===== config.mk =====
export PLATFORM = ihp-sg13g2
export DESIGN_NAME = uart_rx_os
export DESIGN_NICKNAME = d
export VERILOG_FILES = /design/src/rtl/uart_pkg.sv /design/src/rtl/uart_os_tick.sv /design/src/rtl/uart_rx_os.sv
export SDC_FILE = /design/constraint.sdc
export NUM_CORES = 1
export LEC_CHECK = 0
export CAP_MARGIN = 40
export CORE_MARGIN = 20
export CORE_UTILIZATION = 55
export CTS_BUF_LIST = sg13g2_buf_16
export DETAILED_ROUTE_END_ITERATION = 8
export DONT_BUFFER_PORTS = 1
export PLACE_DENSITY = 0.74
export SLEW_MARGIN = 30
export SYNTH_ARGS = -nofsm -noshare
export SYNTH_HDL_FRONTEND = slang
export SYNTH_SLANG_ARGS = --single-unit

===== constraint.sdc =====
create_clock -name clk -period 2.7 [get_ports clk]
set_input_delay 0.27 -clock clk [delete_from_list [all_inputs] [get_ports clk]]
set_output_delay 0.27 -clock clk [all_outputs]
set_load 0.005 [all_outputs]

===== src/rtl/uart_pkg.sv =====
// -----------------------------------------------------------------------------
// uart_pkg
// Shared definitions for the oversampling UART receiver and its transmitter
// counterpart:
//   - OS          : oversampling ticks per bit (fixed at 16, must be even)
//   - BAUD*_DEF   : default baud table indexed by the 2-bit selector
//   - baud_div()  : clocks per oversample tick, CLK_FREQ/(baud*OS)
//   - rx_state_t  : receiver FSM state encoding (3 bits)
// -----------------------------------------------------------------------------
package uart_pkg;

    localparam int unsigned OS = 16;

    localparam int unsigned BAUD0_DEF = 2400;
    localparam int unsigned BAUD1_DEF = 4800;
    localparam int unsigned BAUD2_DEF = 9600;
    localparam int unsigned BAUD3_DEF = 19200;

    // Integer division: any remainder is dropped, so the real baud rate runs
    // slightly fast when CLK_FREQ is not an exact multiple of baud*OS.
    function automatic int unsigned baud_div(input int unsigned clk_freq,
                                             input int unsigned baud);
        return clk_freq / (baud * OS);
    endfunction

    typedef enum logic [2:0] {
        ST_IDLE     = 3'd0,
        ST_START    = 3'd1,
        ST_DATA     = 3'd2,
        ST_STOP     = 3'd3,
        ST_BRK_WAIT = 3'd4
    } rx_state_t;

endpackage


===== src/rtl/uart_os_tick.sv =====
// -----------------------------------------------------------------------------
// uart_os_tick
// Free-running 16x oversample enable generator.
//   clk   in  system clock
//   reset in  synchronous, active-high
//   sel   in  latched baud selector (from the receiver)
//   tick  out one-clk pulse every DIV[sel] clocks
// The counter restarts at 0 whenever sel changes, so the first tick after a
// selector change arrives a full DIV period later.
// -----------------------------------------------------------------------------
module uart_os_tick
    import uart_pkg::*;
#(
    parameter int unsigned CLK_FREQ = 50000000,
    parameter int unsigned BAUD0    = BAUD0_DEF,
    parameter int unsigned BAUD1    = BAUD1_DEF,
    parameter int unsigned BAUD2    = BAUD2_DEF,
    parameter int unsigned BAUD3    = BAUD3_DEF
) (
    input  logic       clk,
    input  logic       reset,
    input  logic [1:0] sel,
    output logic       tick
);

    localparam int unsigned DIV0 = baud_div(CLK_FREQ, BAUD0);
    localparam int unsigned DIV1 = baud_div(CLK_FREQ, BAUD1);
    localparam int unsigned DIV2 = baud_div(CLK_FREQ, BAUD2);
    localparam int unsigned DIV3 = baud_div(CLK_FREQ, BAUD3);

    localparam int unsigned DIV_01  = (DIV0 > DIV1) ? DIV0 : DIV1;
    localparam int unsigned DIV_23  = (DIV2 > DIV3) ? DIV2 : DIV3;
    localparam int unsigned DIV_MAX = (DIV_01 > DIV_23) ? DIV_01 : DIV_23;
    localparam int          CW      = (DIV_MAX > 1) ? $clog2(DIV_MAX) : 1;

    logic [CW-1:0] cnt;
    logic [CW-1:0] div_m1;
    logic [1:0]    sel_q;

    always_comb begin
        div_m1 = '0;
        case (sel)
            2'd0:    div_m1 = CW'(DIV0 - 1);
            2'd1:    div_m1 = CW'(DIV1 - 1);
            2'd2:    div_m1 = CW'(DIV2 - 1);
            default: div_m1 = CW'(DIV3 - 1);
        endcase
    end

    always_ff @(posedge clk) begin
        if (reset) begin
            cnt   <= '0;
            sel_q <= 2'd0;
            tick  <= 1'b0;
        end else if (sel != sel_q) begin
            sel_q <= sel;
            cnt   <= '0;
            tick  <= 1'b0;
        end else if (cnt == div_m1) begin
            cnt  <= '0;
            tick <= 1'b1;
        end else begin
            cnt  <= cnt + 1'b1;
            tick <= 1'b0;
        end
    end

endmodule


===== src/rtl/uart_rx_os.sv =====
// -----------------------------------------------------------------------------
// uart_rx_os
// 8N1 UART receiver, LSB first, 16x oversampled in the system clock domain.
//   clk       in  system clock
//   reset     in  synchronous, active-high
//   sel       in  baud selector, latched while IDLE
//   rx        in  asynchronous serial line, idle high
//   rx_data   out last correctly framed byte, held until the next good frame
//   rx_valid  out one-clk strobe when rx_data updates
//   rx_busy   out high from start detection until the FSM re-enters IDLE
//   frame_err out one-clk strobe when the stop bit samples low
//   rx_tick   out the oversample enable
//   state_dbg out current FSM state
//
// Output handshake: rx_valid is a single-cycle strobe with no ready/backpressure;
// rx_data is stable from the strobe until the next strobe. rx_valid and
// frame_err are mutually exclusive and both registered alongside the state
// change.
// -----------------------------------------------------------------------------
module uart_rx_os
    import uart_pkg::*;
#(
    parameter int unsigned CLK_FREQ = 50000000,
    parameter int unsigned BAUD0    = BAUD0_DEF,
    parameter int unsigned BAUD1    = BAUD1_DEF,
    parameter int unsigned BAUD2    = BAUD2_DEF,
    parameter int unsigned BAUD3    = BAUD3_DEF
) (
    input  logic       clk,
    input  logic       reset,
    input  logic [1:0] sel,
    input  logic       rx,
    output logic [7:0] rx_data,
    output logic       rx_valid,
    output logic       rx_busy,
    output logic       frame_err,
    output logic       rx_tick,
    output rx_state_t  state_dbg
);

    logic       rx_meta;
    logic       rx_s;
    logic [1:0] sel_lat;
    logic       tick;
    rx_state_t  state;
    logic [3:0] os_cnt;
    logic [2:0] bit_idx;
    logic [7:0] shift_reg;

    // Two-flop synchroniser; resets to the idle level so reset never looks
    // like a start bit.
    always_ff @(posedge clk) begin
        if (reset) begin
            rx_meta <= 1'b1;
            rx_s    <= 1'b1;
        end else begin
            rx_meta <= rx;
            rx_s    <= rx_meta;
        end
    end

    // The selector only follows the input while idle, so a mid-frame change
    // takes effect at the next frame.
    always_ff @(posedge clk) begin
        if (reset) begin
            sel_lat <= 2'd0;
        end else if (state == ST_IDLE) begin
            sel_lat <= sel;
        end
    end

    uart_os_tick #(
        .CLK_FREQ (CLK_FREQ),
        .BAUD0    (BAUD0),
        .BAUD1    (BAUD1),
        .BAUD2    (BAUD2),
        .BAUD3    (BAUD3)
    ) u_tick (
        .clk   (clk),
        .reset (reset),
        .sel   (sel_lat),
        .tick  (tick)
    );

    always_ff @(posedge clk) begin
        if (reset) begin
            state     <= ST_IDLE;
            os_cnt    <= 4'd0;
            bit_idx   <= 3'd0;
            shift_reg <= 8'h00;
            rx_data   <= 8'h00;
            rx_valid  <= 1'b0;
            rx_busy   <= 1'b0;
            frame_err <= 1'b0;
        end else begin
            rx_valid  <= 1'b0;
            frame_err <= 1'b0;
            if (tick) begin
                case (state)
                    ST_IDLE: begin
                        if (!rx_s) begin
                            state   <= ST_START;
                            os_cnt  <= 4'd0;
                            rx_busy <= 1'b1;
                        end
                    end
                    ST_START: begin
                        // Half a bit in: confirm the start bit is still low.
                        if (os_cnt == 4'd7) begin
                            if (rx_s) begin
                                state   <= ST_IDLE;
                                rx_busy <= 1'b0;
                            end else begin
                                state   <= ST_DATA;
                                os_cnt  <= 4'd0;
                                bit_idx <= 3'd0;
                            end
                        end else begin
                            os_cnt <= os_cnt + 4'd1;
                        end
                    end
                    ST_DATA: begin
                        // os_cnt wraps 15->0 by itself, realigning on mid-bit.
                        os_cnt <= os_cnt + 4'd1;
                        if (os_cnt == 4'd15) begin
                            shift_reg <= {rx_s, shift_reg[7:1]};
                            bit_idx   <= bit_idx + 3'd1;
                            if (bit_idx == 3'd7) begin
                                state <= ST_STOP;
                            end
                        end
                    end
                    ST_STOP: begin
                        os_cnt <= os_cnt + 4'd1;
                        if (os_cnt == 4'd15) begin
                            if (rx_s) begin
                                rx_data  <= shift_reg;
                                rx_valid <= 1'b1;
                                state    <= ST_IDLE;
                                rx_busy  <= 1'b0;
                            end else begin
                                frame_err <= 1'b1;
                                state     <= ST_BRK_WAIT;
                            end
                        end
                    end
                    ST_BRK_WAIT: begin
                        // A held-low line must go high before a new start.
                        if (rx_s) begin
                            state   <= ST_IDLE;
                            rx_busy <= 1'b0;
                        end
                    end
                    default: begin
                        state   <= ST_IDLE;
                        rx_busy <= 1'b0;
                    end
                endcase
            end
        end
    end

    assign rx_tick   = tick;
    assign state_dbg = state;

endmodule


=== Yosys cells after proc, flatten, opt, wreduce, memory -nomap -nowiden ===
Index checks and enable logic that the tools add are counted.
Widths: inputs -> output; s select.

* Register bits after elaboration: 47
* Bits in latches: 0
* Bits in writable memories: 0
* ROM bits: 0
* Input bits: 5
* Memories kept: 0

* Add/sub/neg operators: 3
* Multiply operators: 0
* Divide/modulo/power cells: 0
* Order comparisons: 0
* Equal/unequal tests: 18
* Shift-type cells: 0
* Muxes and demuxes: 25
* Bitwise gates (word level): 4
* Reduce and logical (&&, ||, !) cells: 14

{| class="wikitable"
|+ Operators with widths
! operator !! count
|-
| $pmux 11 s3 || 1
|-
| $mux 3 || 10
|-
| $pmux 3 s5 || 1
|-
| $ne 2x2->1 const B || 7
|-
| $pmux 4 s3 || 1
|-
| $add 11x1->11 const B || 1
|-
| $eq 11x11->1 || 1
|-
| $reduce_and 5->1 || 2
|-
| $mux 4 || 2
|-
| $mux 1 || 7
|-
| $reduce_and 7->1 || 1
|-
| $eq 3x2->1 const B || 2
|-
| $eq 3x3->1 const B || 2
|-
| $pmux 3 s2 || 1
|-
| $pmux 1 s5 || 1
|-
| $add 4x1->4 const B || 1
|-
| $eq 4x3->1 const B || 1
|-
| $eq 4x4->1 const B || 1
|-
| $not 1->1 || 4
|-
| $reduce_and 4->1 || 1
|-
| $reduce_or 2->1 || 2
|-
| $reduce_or 4->1 || 1
|-
| $add 3x1->3 const B || 1
|-
| $eq 3x1->1 const B || 1
|-
| other kinds (11) || 11
|}

=== Longest topological paths before layout ===
Gate-level depths: netlist of run 1.

* Depth in word-level cells: 4
* Gate-level depth with buffers: 7
* Gate-level depth less buffers: 5

=== Cells and area by module ===
A second synthesis of run 1 with hierarchy kept.

* Cells, all modules: 273
* Area, all modules: 4483.2 µm²

{| class="wikitable"
|+ Modules (own cells, without submodules)
! module !! times used !! cells an instance !! area an instance (µm²) !! seq. area each (µm²)
|-
| uart_rx_os || 1 || 190 || 3091.6 || 1616.6
|-
| uart_os_tick || 1 || 83 || 1391.5 || 685.8
|}

=== Worst setup path before layout of run 1 ===
OpenSTA, ideal clock, no wires.

* Path kind: register -> register
* From: register os_cnt[0]
* To: register state[0], in the netlist state_dbg[0]
* Setup time: 122 ps
* Arrival time: 989 ps
* Required time: 2578 ps
* Setup slack: 1589 ps
* Stages on the path, launching flop included: 6
* Path buffers: 0
* Period minus slack after synthesis: 1111 ps
* Path through: dfrbpq_1 nand3_1 a21o_1 a221oi_1 mux2_1 nor2_1

* Longest elaborated chain between the ends: 3

{| class="wikitable"
|+ Ends and longest elaborated chain
! what !! line !! RTL
|-
| from (decl) || uart_rx_os.sv:46 || <nowiki>logic [3:0] os_cnt;</nowiki>
|-
| from (signal assigned) || uart_rx_os.sv:119 || <nowiki>os_cnt <= os_cnt + 4'd1;</nowiki>
|-
| from (signal assigned) || uart_rx_os.sv:124 || <nowiki>os_cnt <= os_cnt + 4'd1;</nowiki>
|-
| from (signal assigned) || uart_rx_os.sv:134 || <nowiki>os_cnt <= os_cnt + 4'd1;</nowiki>
|-
| $eq 4x4->1 / $eq 4x3->1 (equally long branches) || uart_rx_os.sv:125, uart_rx_os.sv:135, uart_rx_os.sv:109 ||
|-
| $ne 2x2->1 (no source line) || -- ||
|-
| $reduce_and 7->1 (no source line) (*) || -- ||
|-
| to (signal assigned) || uart_rx_os.sv:129 || <nowiki>state <= ST_STOP;</nowiki>
|-
| to (signal assigned) || uart_rx_os.sv:139 || <nowiki>state <= ST_IDLE;</nowiki>
|-
| to (signal assigned) || uart_rx_os.sv:143 || <nowiki>state <= ST_BRK_WAIT;</nowiki>
|-
| to (decl) || uart_rx_os.sv:45 || <nowiki>rx_state_t state;</nowiki>
|}

Mark *: on every way between the ends. The rest lies on a longest branch, timed or not.
A chain may end at the register's enable or synchronous reset.

=== Worst setup path after layout of run 1 ===
* From: register state[1], in the netlist state_dbg[1]
* To: register state[0], in the netlist state_dbg[0]

* Longest elaborated chain between the ends: 3

{| class="wikitable"
|+ Ends and longest elaborated chain
! what !! line !! RTL
|-
| from (signal assigned) || uart_rx_os.sv:87 || <nowiki>state <= ST_IDLE;</nowiki>
|-
| from (signal assigned) || uart_rx_os.sv:102 || <nowiki>state <= ST_START;</nowiki>
|-
| from (signal assigned) || uart_rx_os.sv:111 || <nowiki>state <= ST_IDLE;</nowiki>
|-
| $eq 3x2->1, or another cell as far along || uart_rx_os.sv:99 || <nowiki>case (state)</nowiki>
|-
| $ne 2x2->1 (no source line) || -- ||
|-
| $reduce_and 7->1 (no source line) || -- ||
|}

Parallel ways exist; a longest one is shown, timed or not.

==> impl_results.md, run 1 <==
- WL per Instance: between 20 and 25 µm
- CP max FO: 7
- Final GP Congestion: about 0.45
- Metal2 WL: approximately 3800 µm
- Routed wl Metal3: 2670 µm
- Hold-fix buffers, CTS: 0
- Fin cells: between 300 and 400
- Clock transition at the registers of the reported paths: roughly 0.020 ns
- Min-Delay Endpoint: os_cnt[0]$_SDFFE_PP0P_
- CP cell instances: buf_1 > nand2_1 > a21o_1 > a221oi_1 > mux2_1 > nor2_1
- Gr ovfl total: 0
- Synthesis-stage register bit count: 47
- Worst Hold Depth: 1
- First-pass detailed-route iteration total: 4
- Total number of H-tree levels: 3
- Max stage delay on crit path: about 0.24 ns
- Post-CTS Setup Repair Bufs: 0
- Global Route Usage Sum: 5.98%
- Max Clk Rate: 758 MHz
- Share of cells above drive strength 1: ~3.8%
- RSZ-0062 raised after global routing: no
- Routed vias/inst: ~5.7
- Initial Utilization: 58.7%
- ANT nets after route: 0
- Fin crit share: between 40% and 50%
- IO Pins: 20
- CTS root buf: buf_16
- Clk buf depth: 2
- Max Clock Skew: between 0.005 and 0.006 ns
- Die ar.: 16,500 µm²
- Core Rows: 22
- Drt total wl: between 6000 and 7000 µm
- Final net count: between 300 and 400
- Post-DP HPWL: 4600 µm
- Antenna violations before repair: 0
- P_leak: 172 nW
- Final hold violation count: 0
- Clock sink count: between 40 and 50
- Placed cell count: between 300 and 400
- Final setup vio count: 0
- Cell Area, Placed: between 4000 and 5000 µm²
- Reg2reg end: state_dbg[0]$_SDFFE_PP0P_
- Critical path endpoint category: flip-flop
- Post-Syn Instances: around 260
- Largest register FFs: 11
- Arrival @ worst endpoint: around 1.4 ns
- Final WS setup: 1.38 ns
- Hold Path Origin: reset
- DRC: 0
- Number of global-route vias before repair: 1,848
- Syn-to-layout area delta: 17.1%
- Fillers: about 340
- CP Data Required Time: ~2.7 ns
- Design Area, Final: approximately 5000 µm²
- R2R setup slack: about 1.4 ns
- Sum Neg Setup Slack: 0 ns
- Global-route wire length before repair: 11,000 µm
- Via count: about 1,800
- Critical path class: reg -> reg
- DR WL Metal4: 100 µm
- Slew HR: between 80% and 90%
- DP Worst Slack: between 1 and 1.5 ns
- Max Cap Viol: 0
- PortBufs: 0
- Largest net degree at the start of global routing: 37
- Status: completed
- Post-synth design cell area: approximately 4300 µm²
- Nature of the critical path startpoint: flip-flop
- Pwr Total: roughly 1.7 mW
- Worst Max-Slew Pin Slew: 0.298 ns
- N_taps: 0
- Die extent in x: about 130 µm
- Seq/Total Area, Yosys: a little over half
- Insertion delay to the later sink of the worst-skew pair: ~0.16 ns
- Crit path time final: 1.32 ns
- Main synth FF type: dfrbpq_1
- Reg2reg start: state_dbg[1]$_SDFFE_PP0P_
- Post-CTS sizing: 0
- Max-fanout violation count: 0
- PD cells: between 300 and 400 nW/µm²
- CTS tree: built
- Core ar.: 7340 µm²
- Slew Viols, Final: 0
- Worst ir drop on vdd: approximately 3800 µV
- Reg2Reg Depth: 6
- Hold Path Class: in -> reg
- Post-synthesis area per instance: 16.5 µm²
- Cell variety after synth: 32
- Iter 0 DRT Violations: between 100 and 150
- Ant diodes: 0
- Synth Warn #: 1
- CTS buffer count: 9
- Slowest CP cell: a221oi_1
- DIE HEIGHT: between 100 and 150 µm
critical path, delay by kind of cell (launching register included):
family	cells	cell delay (ns)
muxes	1	0.21
and+or+nand+nor	2	0.21
DFF	1	0.22
AOI/OAI and AO/OA	2	0.39
buffers and inverters	1	0.16
how the worst max path moves through the flow:
stage	start	to	cells past startpoint
2_1_floorplan	os_cnt[0]$_SDFFE_PP0P_	state_dbg[0]$_SDFFE_PP0P_	5
3_3_place_gp	state_dbg[2]$_SDFFE_PP0P_	shift_reg[3]$_SDFFE_PP0P_	6
3_5_place_dp	state_dbg[1]$_SDFFE_PP0P_	state_dbg[0]$_SDFFE_PP0P_	6
4_1_cts	state_dbg[2]$_SDFFE_PP0P_	shift_reg[5]$_SDFFE_PP0P_	6
5_1_grt	sel_lat[0]$_SDFFE_PP0P_	u_tick.cnt[5]$_SDFF_PP0_	6
6_report	state_dbg[1]$_SDFFE_PP0P_	state_dbg[0]$_SDFFE_PP0P_	6
cell families after synthesis:
kind of cell / synth area share [%]
buf+inv: 3.11
compound gates: 12.7
mux: 1.68
flops: 53.4
simple gates: 24.6
other cells: 0.168
xor+xnor: 4.38
area by class of cell:
type / instances / area [µm²] / share of cell area (%)
sequential: 47 / 2300 / 45.6
multi-input combinational: 194 / 1870 / 37.0
clock buffer: 9 / 408 / 8.09
tie: 47 / 341 / 6.76
timing repair buffer: 11 / 79.8 / 1.58
inverter: 8 / 43.5 / 0.863
clock inverter: 1 / 5.44 / 0.108
cell usage after synthesis, drive strengths merged, types with 2 or more instances:
library cell	number	area share (%)
dfrbpq	47	53
a221oi	3	1.0
nor4	4	1.3
a21o	3	0.88
mux2	4	1.7
inv	8	1.0
nand4	4	1.0
and3	4	1.2
a21oi	29	6.1
xnor2	9	3.0
nor2b	6	1.3
nor3	6	1.4
and2	4	0.84
or2	8	1.7
buf	11	2.1
or3	2	0.59
xor2	4	1.3
o21ai	21	4.4
nand2	38	6.4
nand3	5	1.1
nor2	26	4.5
nand3b	5	1.5
nand2b	6	1.3
metrics by stage:
| stage | utilization [%] | hold slack, ns |
|---|---|---|
| after floorplan | - | 0.266 |
| after global placement | 63.1 | 0.267 |
| after detailed placement | 63.1 | 0.281 |
| after CTS | 68.7 | 0.156 |
| after global routing | 68.7 | 0.151 |
| final | 68.7 | 0.163 |
routing by layer:
metal	track usage [%]	up-vias	part of all wire, %
Metal5	0	-	0.076
Metal4	0	2	1.5
Metal3	8.71	30	41
Metal2	16.1	791	58
Metal1	-	994	-
power breakdown:
part           internal, mW  switching [mW]
combinational       0.00914          0.0149
sequential            0.948         0.00497
clock                 0.485           0.203
total                  1.44           0.223
cell usage in the layout (no fill, tap or decap), types with 5 or more instances in the layout:
cell type	count
nor2b_1	6
nor3_1	5
nand2_1	38
a21oi_1	29
buf_16	9
nand2b_1	6
o21ai_1	21
buf_1	11
xnor2_1	9
nor2_1	25
nand3_1	5
nand3b_1	5
tiehi	47
dfrbpq_1	47
inv_1	9
or2_1	8
Note: power is estimated with default switching activity, not from simulation.
==> run 2: changes to the inputs <==
==> constraint.sdc (replaced) <==
create_clock -name clk -period 1.24 [get_ports clk]
set_input_delay 0.124 -clock clk [delete_from_list [all_inputs] [get_ports clk]]
set_output_delay 0.124 -clock clk [all_outputs]
set_load 0.005 [all_outputs]
==> impl_results.md, run 2 (synthesis results as in run 1) <==
- Max Cap Viol: 0 (unchanged)
- Multi-input gate area: 1890 µm² (+1.4%)
- Nature of the critical path startpoint: flip-flop
- Die extent in x: 129 µm (unchanged)
- Hold slack: 0.0185 ns (-0.144 ns)
- Final net count: 340 (+5.3%)
- Insertion delay to the later sink of the worst-skew pair: 0.16 ns (about the same)
- Clk buf depth: 2 (unchanged)
- DIE HEIGHT: 129 µm (unchanged)
- Hold-fix buffers, CTS: 0 (unchanged)
- Total number of H-tree levels: 3 (unchanged)
- CP Data Required Time: 1.28 ns (-1.46 ns)
- PD cells: 697 nW/µm² (+110%)
- Max Clk Rate: 854 MHz (+13%)
- Hold Path Class: in -> reg
- Ant diodes: 0 (unchanged)
- Share of cells above drive strength 1: 6.59% (+2.8 points)
- Arrival @ worst endpoint: 1.21 ns (-0.15 ns)
- CP max FO: 6 (-1)
- PortBufs: 0 (unchanged)
- CTS buffer count: 9 (unchanged)
- Gr ovfl total: 0 (unchanged)
- Critical path class: reg -> reg
- Syn-to-layout area delta: 20.7%
- ANT nets after route: 0 (unchanged)
- First-pass detailed-route iteration total: 4 (unchanged)
- FF/Latch Area: 2300 µm² (unchanged)
- DRC: 0 (unchanged)
- Fin crit share: 94.4% (+46 points)
- CTS root buf: buf_16
- Critical path endpoint category: flip-flop
- Max Clock Skew: 0.00123 ns (-0.00443 ns)
- Status: completed
- P_leak: 162 nW (-5.8%)
- Clock transition at the registers of the reported paths: 0.02 ns (about the same)
- Final hold violation count: 0 (unchanged)
- Largest net degree at the start of global routing: 37 (unchanged)
- Via count: 1,876 (+3.2%)
- CTS tree: built
- Core Rows: 22 (unchanged)
- Core ar.: 7340 µm² (unchanged)
- Crit path time final: 1.17 ns (-0.149 ns)
- Routed vias/inst: 5.62 (-2.0%)
- Commonest non-fill, non-tap cells in the layout: dfrbpq_1, tiehi, nand2_1
- Max-fanout violation count: 0 (unchanged)
- IO Pins: 20 (unchanged)
- N_taps: 0 (unchanged)
- Clock sink count: 47 (unchanged)
- Iter 0 DRT Violations: 68 (-36%)
- WL per Instance: 19.2 µm (-7.2%)
- Final core utilization: 70.9% (+2.1 points)
- Worst ir drop on vdd: 4520 µV (+20%)
- Worst Max-Slew Pin Slew: 0.229 ns (-0.0688 ns)
- Initial Utilization: 58.7% (unchanged)
- Post-DP HPWL: 4770 µm (+3.7%)
- Drt total wl: 6410 µm (-2.2%)
- Die ar.: 16,500 µm² (unchanged)
- Slew Viols, Final: 0 (unchanged)
- Final GP Congestion: 0.453 (unchanged)
- Pwr Total: 3.63 mW (+120%)
- Antenna violations before repair: 0 (unchanged)
- Slew HR: 90.9% (+2.7 points)
- Number of global-route vias before repair: 1,915 (+3.6%)
- Fillers: 334 (-2.6%)
- Global Route Usage Sum: 5.74% (-0.24 points)
- Final setup vio count: 0 (unchanged)
- Largest register FFs: 11 (unchanged)
- Global-route wire length before repair: 10,800 µm (-2.5%)
run 2: area by class of cell:
class / count / area share (%)
tie cells: 47 / 6.55
flip-flops and latches: 47 / 44.2
clock buffers: 9 / 7.84
clock inverters: 1 / 0.105
inverters: 8 / 0.837
multi-input cells: 194 / 36.4
repair buffers: 28 / 4.08
run 2: path summary, 6_finish.rpt:
check	from	to	slack, ns	cells after the start
setup / recovery	os_cnt[2]$_SDFFE_PP0P_	state_dbg[0]$_SDFFE_PP0P_	0.07	5
setup reg to reg	os_cnt[2]$_SDFFE_PP0P_	state_dbg[0]$_SDFFE_PP0P_	0.07	5
hold reg to reg	rx_meta$_SDFF_PP1_	rx_s$_SDFF_PP1_	0.28	1
hold / removal	reset	u_tick.sel_q[1]$_SDFFE_PP0P_	0.02	1
run 2: what timing repair did:
action,4_1_cts,5_1_grt
gates resized for setup,0,6
setup buffers,0,5
endpoints found under the hold margin,0,0
endpoints found under the setup margin,0,16
run 2: power breakdown:
part / switching [mW] / internal (mW)
sequential: 0.00886 / 2.07
clock: 0.438 / 1.06
combinational: 0.0365 / 0.0242
run 2: metrics by stage:
step / worst slack, ns / area, µm² / std cells / TNS [ns]
floorplan: 0.129 / 4640 / 307 / 0
global placement: 0.0827 / 4730 / 319 / 0
detailed placement: 0.0471 / 4730 / 319 / 0
CTS: 0.0396 / 5140 / 329 / 0
global route: -0.00491 / 5210 / 334 / -0.00491
finish: 0.0691 / 5210 / 334 / 0
run 2: metal layers:
metal / wire length, µm / track usage (%) / vias up
Metal1: - / - / 1026
Metal2: 3670 / 15.1 / 831
Metal3: 2650 / 8.62 / 19
Metal4: 91 / 0 / 0
Metal5: 0 / 0 / -
run 2: worst max-delay path, stage by stage, from the launching register on:
cell	delay, ns
dfrbpq_1	0.20
nand3_1	0.23
a21o_1	0.17
a221oi_1	0.20
mux2_1	0.21
nor2_1	0.05
==> run 3: changes to the inputs <==
--- a/config.mk
+++ b/config.mk
@@ -7,11 +7,11 @@
 export LEC_CHECK = 0
 export CAP_MARGIN = 40
 export CORE_MARGIN = 20
-export CORE_UTILIZATION = 55
+export CORE_UTILIZATION = 60
 export CTS_BUF_LIST = sg13g2_buf_16
 export DETAILED_ROUTE_END_ITERATION = 8
 export DONT_BUFFER_PORTS = 1
-export PLACE_DENSITY = 0.74
+export PLACE_DENSITY = 0.79
 export SLEW_MARGIN = 30
 export SYNTH_ARGS = -nofsm -noshare
 export SYNTH_HDL_FRONTEND = slang
==> impl_results.md, run 3 (synthesis results as in run 1) <==
- DIE HEIGHT: 125 µm (-2.9%)
- Critical path endpoint category: flip-flop
- CP Data Required Time: 1.27 ns (about the same)
- Worst ir drop on vdd: 6990 µV (+54%)
- Max-fanout violation count: 0 (unchanged)
- Crit. Startpoint: os_cnt[0]$_SDFFE_PP0P_
- Routed vias/inst: 5.76 (+2.6%)
- PD cells: 696 nW/µm² (-0.16%)
- Clock transition at the registers of the reported paths: 0.02 ns (about the same)
- Critical path class: reg -> reg
- Logic pwr share: 1.8% (about the same)
- Max Clk Rate: 856 MHz (+0.26%)
- FF/Latch Area: 2300 µm² (about the same)
- CP cell instances: and3_1 > nand4_1 > a221oi_1 > buf_1 > nand2_1 > o21ai_1
- CP max FO: 6 (unchanged)
- P_leak: 124 nW (-23%)
- Final WS setup: 0.0722 ns (+0.00306 ns)
- Crit path time final: 1.17 ns (-0.00306 ns)
- Arrival @ worst endpoint: 1.19 ns (-0.02 ns)
- Post-DP HPWL: 4770 µm (about the same)
- Multi-input gate area: 1880 µm² (-0.48%)
- CP Capture Point: state_dbg[2]$_SDFFE_PP0P_
- Insertion delay to the later sink of the worst-skew pair: 0.16 ns (about the same)
- Routed wl Metal3: 2720 µm (+2.6%)
- Slowest CP cell: dfrbpq_1
- DR WL Metal4: 209 µm (+130%)
- Antenna violations before repair: 0 (unchanged)
- N_taps: 0 (unchanged)
- Slew Viols, Final: 0 (unchanged)
- Clock sink count: 47 (unchanged)
- Gr ovfl total: 0 (unchanged)
- CTS tree: built
- R2R setup slack: 0.07 ns (about the same)
- Cell Area, Placed: 4730 µm² (+0.12%)
- PortBufs: 0 (unchanged)
- Max Cap Viol: 0 (unchanged)
- Fin crit share: 94.2% (-0.25 points)
- Iter 0 DRT Violations: 82 (+21%)
- Metal2 WL: 3950 µm (+7.6%)
- Clock share of power: 41.0% (-0.2 points)
- Final setup vio count: 0 (unchanged)
- Final hold violation count: 0 (unchanged)
- Fin cells: 331 (-0.90%)
- Reg2reg start: os_cnt[0]$_SDFFE_PP0P_
- Hold-fix buffers, CTS: 0 (unchanged)
- Global Route Usage Sum: 6.17% (+0.43 points)
- P_sw: 0.478 mW (-1.3%)
- Design Area, Final: 5210 µm² (about the same)
- Final net count: 337 (-0.88%)
- Drt total wl: 6870 µm (+7.2%)
- Internal power: 3.15 mW (about the same)
- Total number of H-tree levels: 3 (unchanged)
- Max Clock Skew: 0.00190 ns (+0.000671 ns)
- Nature of the critical path startpoint: flip-flop
- Max stage delay on crit path: 0.23 ns (about the same)
- Largest net degree at the start of global routing: 37 (unchanged)
- Switch share: 13.2% (-0.16 points)
- Worst Max-Slew Pin Slew: 0.198 ns (-0.0307 ns)
- Reg2Reg Depth: 6 (+1)
- Clk buf depth: 2 (unchanged)
- Global-route wire length before repair: 11,100 µm (+2.7%)
- Commonest non-fill, non-tap cell in the layout: tiehi
- ANT nets after route: 0 (unchanged)
- Initial Utilization: 64.3% (+5.6 points)
- DRC: 0 (unchanged)
- Core ar.: 6710 µm² (-8.7%)
- WL per Instance: 20.8 µm (+8.2%)
- Pwr Total: 3.62 mW (-0.13%)
- Slew HR: 92.1% (+1.2 points)
- CTS root buf: buf_16
- Flop pwr share: 57.2% (about the same)
- Syn-to-layout area delta: 20.8% (about the same)
- Via count: 1,908 (+1.7%)
- Core Rows: 21 (-4.5%)
- Ant diodes: 0 (unchanged)
- Worst Hold Depth: 1 (unchanged)
- Final GP Congestion: 0.463 (+2.3%)
- CTS buffer count: 9 (unchanged)
- IO Pins: 20 (unchanged)
- Fillers: 277 (-17%)
- Commonest non-fill, non-tap cells in the layout: tiehi, dfrbpq_1, nand2_1
- Hold Path Class: in -> reg
- Share of cells above drive strength 1: 7.25% (+0.66 points)
- Die ar.: 15,600 µm² (-5.8%)
- Status: completed
- Placed cell count: 318 (-0.31%)
- Die extent in x: 125 µm (-2.9%)
- Largest register FFs: 11 (unchanged)
- First-pass detailed-route iteration total: 4 (unchanged)
- DP Worst Slack: 0.0548 ns (+0.00772 ns)
- Reg2reg end: state_dbg[2]$_SDFFE_PP0P_
- Number of global-route vias before repair: 1,881 (-1.8%)
run 3: cell types whose count changed in the layout (fill, tap and decap cells not counted):
cell      delta
dfrbpq_2     +1
buf_4        +2
buf_8        +1
nand2b_1     +1
nand2b_2     -1
buf_1        -6
nor2b_1      +1
nor2b_2      -1
dfrbpq_1     -1
run 3: cell type report:
cell class,instances,area share [%]
Clock buffer,9,7.84
Clock inverter,1,0.105
Inverter,8,0.836
Multi-Input combinational cell,194,36.2
Sequential cell,47,44.3
Tie cell,47,6.55
Timing Repair Buffer,25,4.25
run 3: power groups by stage:
stage                     sequential (mW)  combinational, mW  clock, mW
after floorplan                      2.09             0.0544          0
after global placement               2.09             0.0583          0
after detailed placement             2.09             0.0593          0
after CTS                            2.07             0.0600       1.51
after global routing                 2.08             0.0725       1.56
final                                2.07             0.0636       1.49
run 3: routing by layer:
layer | GRT usage, % | vias up | share of wire, %
Metal5 | 0 | - | 0
Metal4 | 0 | 0 | 3.0
Metal3 | 8.70 | 33 | 39
Metal2 | 17.0 | 857 | 57
Metal1 | - | 1018 | -
run 3: timing repair:
item                                    in CTS  in global routing
setup buffers                                0                  3
gates resized for setup                      0                  9
endpoints found under the hold margin        0                  0
endpoints found under the setup margin       0                 18
run 3: how the worst min path moves through the flow:
stage          start                            to  slack [ns]
6_report       reset  u_tick.sel_q[0]$_SDFFE_PP0P_        0.02
3_3_place_gp   reset       sel_lat[0]$_SDFFE_PP0P_        0.19
3_5_place_dp   reset       sel_lat[1]$_SDFFE_PP0P_        0.19
5_1_grt        reset       sel_lat[1]$_SDFFE_PP0P_        0.03
2_1_floorplan     rx            rx_meta$_SDFF_PP1_        0.23
4_1_cts        reset  u_tick.sel_q[1]$_SDFFE_PP0P_        0.02
run 3: through the flow:
step                setup TNS [ns]  hold slack [ns]  util [%]
finish                           0           0.0206      77.7
global route               -0.0670           0.0251      77.7
CTS                              0           0.0176      76.8
detailed placement               0            0.190      70.6
global placement                 0            0.189      70.6
floorplan                        0            0.229         -
run 3: worst max-delay path: cells and delay by family (launching register included):
family | cells | cell delay (ns)
AO/OA/AOI/OAI | 2 | 0.27
buffers and inverters | 1 | 0.14
flip-flops | 1 | 0.23
AND/OR/NAND/NOR | 3 | 0.40
